### src/rtl/sd_filter_mc.sv
// sd_filter_mc: CHANNELS sinc^ORDER decimators sharing one run-time selectable decimation timebase.
// Optional feature: define SD_FILTER_MC_SAT_EN to saturate each result to OUTPUT_WIDTH instead of wrapping.
module sd_filter_mc #(
   parameter int unsigned CHANNELS     = 4,
   parameter int unsigned ORDER        = 2,
   parameter int unsigned OSR_MAX      = 256,
   parameter int unsigned OSR_DEFAULT  = 200,
   parameter int unsigned OUTPUT_WIDTH = 16
) (
   input  logic                             clk_i,
   input  logic                             rst_i,
   input  logic [CHANNELS-1:0]              data_i,
   input  logic [$clog2(OSR_MAX+1)-1:0]     osr_i,
   input  logic                             sync_i,
   output logic [CHANNELS*OUTPUT_WIDTH-1:0] data_o,
   output logic                             valid_o,
   output logic                             settled_o,
   output logic                             osr_err_o
);
   localparam int unsigned WIDTH   = $clog2(OSR_MAX**ORDER + 1) + 1;
   localparam int unsigned OSR_W   = $clog2(OSR_MAX + 1);
   localparam int unsigned FLUSH_W = $clog2(ORDER + 1);

`ifdef SD_FILTER_MC_SAT_EN
   localparam int unsigned EXT_W = (WIDTH > OUTPUT_WIDTH) ? WIDTH : OUTPUT_WIDTH;
   localparam logic signed [EXT_W-1:0] SAT_HI = EXT_W'((64'sd1 <<< (OUTPUT_WIDTH - 1)) - 64'sd1);
   localparam logic signed [EXT_W-1:0] SAT_LO = ~SAT_HI;
`endif

   logic [WIDTH-1:0]   integ    [CHANNELS][ORDER];
   logic [WIDTH-1:0]   comb_q   [CHANNELS][ORDER];
   logic [WIDTH-1:0]   comb_d   [CHANNELS][ORDER];
   logic [WIDTH-1:0]   result_c [CHANNELS];
   logic [OSR_W-1:0]   osr_r;
   logic [OSR_W-1:0]   cnt;
   logic [FLUSH_W-1:0] flush_cnt;
   logic               sync_q;
   logic               sync_edge_c;
   logic               dec_c;
   logic               osr_ok_c;

   // Map a WIDTH-bit signed filter result onto the output word.
   function automatic logic [OUTPUT_WIDTH-1:0] to_output(input logic [WIDTH-1:0] r);
`ifdef SD_FILTER_MC_SAT_EN
      logic signed [EXT_W-1:0] ext;
      ext = EXT_W'($signed(r));
      if (ext > SAT_HI) return SAT_HI[OUTPUT_WIDTH-1:0];
      if (ext < SAT_LO) return SAT_LO[OUTPUT_WIDTH-1:0];
      return ext[OUTPUT_WIDTH-1:0];
`else
      return OUTPUT_WIDTH'($signed(r));
`endif
   endfunction

   assign sync_edge_c = sync_i & ~sync_q;
   assign dec_c       = (cnt == (osr_r - OSR_W'(1)));
   assign osr_ok_c    = (osr_i >= OSR_W'(2)) && (osr_i <= OSR_W'(OSR_MAX));

   // Comb chain: each stage differences its input against the value held from the previous decimation.
   always_comb begin
      logic [WIDTH-1:0] acc;
      acc = '0;
      for (int ch = 0; ch < int'(CHANNELS); ch++) begin
         acc = integ[ch][ORDER-1];
         for (int k = 0; k < int'(ORDER); k++) begin
            comb_d[ch][k] = acc;
            acc           = acc - comb_q[ch][k];
         end
         result_c[ch] = acc;
      end
   end

   // Integrator cascade: stage 0 maps bits to +/-1, later stages accumulate the previous stage.
   always_ff @(posedge clk_i or posedge rst_i) begin
      if (rst_i) begin
         for (int ch = 0; ch < int'(CHANNELS); ch++)
            for (int k = 0; k < int'(ORDER); k++)
               integ[ch][k] <= '0;
      end else begin
         for (int ch = 0; ch < int'(CHANNELS); ch++) begin
            integ[ch][0] <= integ[ch][0] + (data_i[ch] ? WIDTH'(1) : '1);
            for (int k = 1; k < int'(ORDER); k++)
               integ[ch][k] <= integ[ch][k] + integ[ch][k-1];
         end
      end
   end

   // Comb registers advance on every decimation not pre-empted by a sync edge; outputs only once flushed.
   always_ff @(posedge clk_i or posedge rst_i) begin
      if (rst_i) begin
         data_o <= '0;
         for (int ch = 0; ch < int'(CHANNELS); ch++)
            for (int k = 0; k < int'(ORDER); k++)
               comb_q[ch][k] <= '0;
      end else if (dec_c && !sync_edge_c) begin
         for (int ch = 0; ch < int'(CHANNELS); ch++)
            for (int k = 0; k < int'(ORDER); k++)
               comb_q[ch][k] <= comb_d[ch][k];
         if (flush_cnt == '0) begin
            for (int ch = 0; ch < int'(CHANNELS); ch++)
               data_o[ch*OUTPUT_WIDTH +: OUTPUT_WIDTH] <= to_output(result_c[ch]);
         end
      end
   end

   // Timebase, OSR update on sync edges, flush tracking and status strobes.
   always_ff @(posedge clk_i or posedge rst_i) begin
      if (rst_i) begin
         sync_q    <= 1'b0;
         cnt       <= '0;
         osr_r     <= OSR_W'(OSR_DEFAULT);
         flush_cnt <= FLUSH_W'(ORDER);
         settled_o <= 1'b0;
         valid_o   <= 1'b0;
         osr_err_o <= 1'b0;
      end else begin
         sync_q    <= sync_i;
         valid_o   <= 1'b0;
         osr_err_o <= 1'b0;
         if (sync_edge_c) begin
            cnt       <= '0;
            flush_cnt <= FLUSH_W'(ORDER);
            settled_o <= 1'b0;
            if (osr_ok_c) osr_r <= osr_i;
            else          osr_err_o <= 1'b1;
         end else if (dec_c) begin
            cnt <= '0;
            if (flush_cnt != '0) begin
               flush_cnt <= flush_cnt - FLUSH_W'(1);
               if (flush_cnt == FLUSH_W'(1)) settled_o <= 1'b1;
            end else begin
               valid_o <= 1'b1;
            end
         end else begin
            cnt <= cnt + OSR_W'(1);
         end
      end
   end

endmodule

### config.mk
export PLATFORM = ihp-sg13g2
export DESIGN_NAME = sd_filter_mc
export DESIGN_NICKNAME = d
export VERILOG_FILES = /design/src/rtl/sd_filter_mc.sv
export SDC_FILE = /design/constraint.sdc
export NUM_CORES = 1
export LEC_CHECK = 0
export BUFFER_PORTS_ARGS = -buffer_cell sg13g2_buf_2
export CAP_MARGIN = 20
export CORE_ASPECT_RATIO = 1.1
export CORE_UTILIZATION = 45
export DETAILED_ROUTE_END_ITERATION = 6
export GPL_TIMING_DRIVEN = 0
export SYNTH_ARGS = -nofsm -noshare
export SYNTH_HDL_FRONTEND = slang
export SYNTH_SLANG_ARGS = --single-unit
### constraint.sdc
create_clock -name clk_i -period 8.98 [get_ports clk_i]
set_input_delay 0.898 -clock clk_i [delete_from_list [all_inputs] [get_ports clk_i]]
set_output_delay 0.898 -clock clk_i [all_outputs]
set_load 0.02 [all_outputs]
### Word-level counts from Yosys, hierarchy flattened

Cells that the tools add are included.

* equality and inequality tests: 2
* magnitude comparators: 2
* mux-type cells: 18
* add/sub/neg operators: 19
* reduce and logical (&&, ||, !) cells: 12
* bitwise gates (word level): 2

Operators with widths (number)
* $add 18x18->18: 8
* $sub 16x16->16: 8
* $mux 18: 4
* $mux 9: 2
* $add 9x1->9 const B: 1
* $eq 9x9->1: 1
* $ge 9x2->1 const B: 1
* $le 9x9->1 const B: 1
* $mux 1: 9
* $sub 9x1->9 const B: 1
* $reduce_bool 2->1: 4
* $mux 2: 3
* $reduce_and 2->1: 3
* $reduce_and 3->1: 1
* $eq 2x1->1 const B: 1
* $logic_and 1x1->1: 2
* $logic_not 2->1: 1
* $sub 2x1->2 const B: 1
* $and 1x1->1: 1
* $logic_not 1->1: 1
* $not 1->1: 1

* output and inout bits: 67
* register bits after elaboration: 360

### Longest topological paths before layout

* depth in word-level cells: 5
* depth in mapped cells: 23

### Least setup slack after synthesis

OpenSTA, ideal clock, no wires.

* path type: register to register
* from: register integ, in the netlist comb_d[54]
* to: register data_o[47]
* arrival time: 2.737 ns
* setup slack: 6.103 ns
* period minus slack after synthesis: 2.877 ns
* library setup time: 0.140 ns
* stages on the path, launching flop included: 21
* required time: 8.840 ns
* path buffers: 4
* cells stage by stage: dfrbpq_1 > buf_8 > nor2b_2 > buf_4 > a221oi_1 > buf_4 > a21oi_2 > and2_1 > or4_1 > buf_1 > a22oi_1 > nand4_1 > a221oi_1 > nor4_1 > nor4_1 > a21oi_2 > a21oi_2 > nor3_1 > nor4_1 > mux2_1 > a221oi_1

* longest elaborated chain between the ends: 2

RTL lines
* start: declaration: RTL line 30 `logic [WIDTH-1:0] integ [CHANNELS][ORDER];`
* start signal: indexed assignment: RTL line 81 `integ[ch][0] <= integ[ch][0] + (data_i[ch] ? WIDTH'(1) : '1);`
* start signal: indexed assignment: RTL line 83 `integ[ch][k] <= integ[ch][k] + integ[ch][k-1];`
* $sub 16x16->16 (2 in a row): RTL line 67 `acc = acc - comb_q[ch][k];`
* end signal: indexed assignment: RTL line 101 `data_o[ch*OUTPUT_WIDTH +: OUTPUT_WIDTH] <= to_output(result_c[ch]);`
* end: declaration: RTL line 15 `output logic [CHANNELS*OUTPUT_WIDTH-1:0] data_o,`

Every way passes these cells.
A chain may end at the register's enable or synchronous reset.

### Worst setup path in the final report

* from: register osr_r[0]
* to: register data_o[23]

* longest elaborated chain between the ends: 4

RTL lines
* start: declaration: RTL line 34 `logic [OSR_W-1:0] osr_r;`
* start signal: assignment: RTL line 111 `osr_r <= OSR_W'(OSR_DEFAULT);`
* start signal: assignment: RTL line 124 `if (osr_ok_c) osr_r <= osr_i;`
* $sub 9x1->9: RTL line 56 `assign dec_c = (cnt == (osr_r - OSR_W'(1)));`
* $eq 9x9->1: RTL line 56
* $logic_and 1x1->1: RTL line 95 `end else if (dec_c && !sync_edge_c) begin`
* $reduce_and 2->1 (no source line)

Every way passes these cells.

==> impl_metrics.json <==
{
  "status": "completed",
  "skew_ps": 7.67,
  "worstSetupEndpointType": "flop",
  "syn-num-nets": 2713,
  "synth_top_area_cell": "dfrbpq_1",
  "postCtsSetupBuffers": 0,
  "drv_fanout": 0,
  "die_area_um2": 112000,
  "cap_viol_max_count": 0,
  "num_rows": 82,
  "drive_above_1_share": 0.0601,
  "synth_compound_area_frac": 0.119,
  "clk_latency_ps": 290,
  "final_util": 0.504,
  "core_um2": 88200,
  "cp.arrival_ps": 3700,
  "hold_buffers": 0,
  "synth_comb_area_leader": "simple AND/OR/NAND/NOR gates",
  "yosysTopAreaCellShare": 0.419,
  "taps": 0,
  "setup_slack_ps": 5440,
  "fin_crit_ps": 3540,
  "die_h_um": 349,
  "boundaryPins": 83,
  "drc": 0,
  "syn_avg_cell_area_um2": 14.9,
  "synth-simple-area-share": 0.201,
  "cts.sinks": 344,
  "layout_common_cells": "buf_1 (415), dfrbpq_1 (344), xnor2_1 (324)",
  "ys_seq_area_frac": 0.419,
  "rsz0062_at_grt": "false",
  "worst-path-max-fanout": 8,
  "num_vias": 18100,
  "initial_core_util": 0.456,
  "antenna_found_initial": 0,
  "viasPerCell": 6.12,
  "required_ps": 9140,
  "synth-xor-area-share": 0.151,
  "dp_worst_setup_slack_ps": 5460,
  "synth_seq_cells": 344,
  "drtIter0Drc": 805,
  "synth-main-ff-cell": "dfrbpq_1",
  "power.leakage_nw": 2990,
  "vdd_ir_drop_max_mv": 3.79,
  "setup_viol": 0,
  "post_cts_resized": 0,
  "dpl_cell_area_um2": 41900,
  "ys_types": 32,
  "wire_per_inst_um": 25.0,
  "yosys-top-cells-area": "dfrbpq_1 (42%), xnor2_1 (12%), o21ai_1 (5.2%), buf_1 (5.2%), nand2_1 (5.1%)",
  "die_w_um": 320,
  "cts_tree": "built",
  "synth_warnings": 1,
  "crit_type": "flop to flop",
  "finish.instance_area_um2": 44500,
  "nets": 2974,
  "cts_buffer_depth": 3,
  "grtUsageTotal": 0.0857,
  "detail_route.first_pass.iterations": 5,
  "post-route-period-util": 0.394,
  "hold_viol": 0,
  "overflow": 0,
  "holdWs_ps": 280,
  "fmax_mhz": 283,
  "portBuffers": 79,
  "setup_tns_ps": 0,
  "p_per_area_nw_per_um2": 187,
  "drt-total-wl_um": 74000,
  "num_antenna_cells": 0,
  "grt_pass1_vias": 17900,
  "grt_start_max_net_pins": 9,
  "synthCells": 2697,
  "grt_first_pass_wirelength_um": 116000,
  "root_buffer": "buf_16",
  "drv_slew": 0,
  "cts_buffers": 52,
  "dp_hpwl_um": 58100,
  "gp_congestion": 0.463,
  "maxSlewHeadroom": 0.848,
  "final_common_cell": "buf_1",
  "hp-class": "flop to flop",
  "synth_area_um2": 40300,
  "nFillCells": 5027,
  "muxShareOfSynthArea": 0.0351,
  "ant_nets": 0,
  "worst_slew_pin_slew_ps": 380,
  "area_growth_syn_to_layout_pct": 10.5,
  "cts_max_level": 3,
  "startpoint_type": "flop",
  "cts.clk_slew.worst_paths_ps": 30
}
==> final cells by class <==
cell class / count / area [um^2] / share of cell area
Inverter: 105 / 572 / 0.0128
Sequential cell: 344 / 16900 / 0.379
Buffer: 319 / 2470 / 0.0555
Multi-Input combinational cell: 1929 / 20400 / 0.458
Clock buffer: 57 / 2590 / 0.0581
Timing Repair Buffer: 207 / 1650 / 0.0370
==> per-layer routing <==
metal / vias up / track usage / routed length [um]
Metal3: 398 / 0.129 / 30800
Metal4: 2 / 0.000533 / 2020
Metal2: 8123 / 0.222 / 41100
Metal1: 9610 / - / -
Metal5: - / 0 / 12
==> synth_stat cells (all sizes together), types with 35 or more instances <==
cell	n
nand2b	84
mux2	78
and2	52
nor2b	70
nor3	73
or2	41
a21oi	129
a22oi	40
buf	319
dfrbpq	344
xnor2	324
a221oi	42
nand2	286
o21ai	232
xor2	94
inv	105
nand3	65
a21o	35
nor2	189
==> per-stage QoR <==
| step | power [mW] | cells |
|---|---|---|
| finish | 8.30 | 2961 |
| global route | 8.84 | 2961 |
| CTS | 8.30 | 2961 |
| detailed placement | 6.89 | 2904 |
| global placement | 6.77 | 2776 |
| floorplan | 6.26 | 2697 |
==> cell families (layout without fill, tap and decap cells) <==
family,after synthesis,after routing
AND/OR/NAND/NOR,955,955
AO/OA/AOI/OAI,478,478
buffers and inverters,424,688
XOR/XNOR,418,418
flip-flops,344,344
multiplexers,78,78
==> state kept, by name, summed over array words and instances (netlist names) <==
signal     flops
cnt            9
comb_d        64
comb_q       128
data_o        64
flush_cnt      2
integ         64
osr_err_o      1
osr_r          9
settled_o      1
sync_q         1
valid_o        1
==> critical path, cell delays in order, from the launching register on <==
cell and delay [ps]:
dfrbpq_1 160, buf_1 120, nor3_1 180, nand3b_1 160, nor2_1 160, mux2_1 200, mux2_1 110, nor4_1 120
buf_1 170, nor2b_1 120, buf_1 180, nand3_1 120, buf_1 130, buf_1 200, inv_1 150, buf_1 290
buf_1 270, buf_1 330, mux2_1 230
==> worst paths after layout <==
kind | slack (ps) | to | depth (start not counted) | start
setup / recovery | 5440 | data_o[23]$_DFFE_PP0P_ | 18 | osr_r[0]$_DFFE_PP0P_
setup reg to reg | 5440 | data_o[23]$_DFFE_PP0P_ | 18 | osr_r[0]$_DFFE_PP0P_
hold reg to reg | 280 | data_o[49]$_DFFE_PP0P_ | 2 | data_o[49]$_DFFE_PP0P_
min in group asynchronous | 1330 | data_o[8]$_DFFE_PP0P_ | 4 | rst_i
hold / removal | 280 | data_o[49]$_DFFE_PP0P_ | 2 | data_o[49]$_DFFE_PP0P_
max in group asynchronous | 6970 | comb_d[63]$_DFF_PP0_ | 7 | rst_i
==> power by group <==
part | switching [mW] | internal, mW
clock network | 0.467 | 0.922
logic | 2.18 | 1.72
registers | 0.128 | 2.88
total | 2.77 | 5.52
No activity file was read; power rests on OpenSTA's default activity.
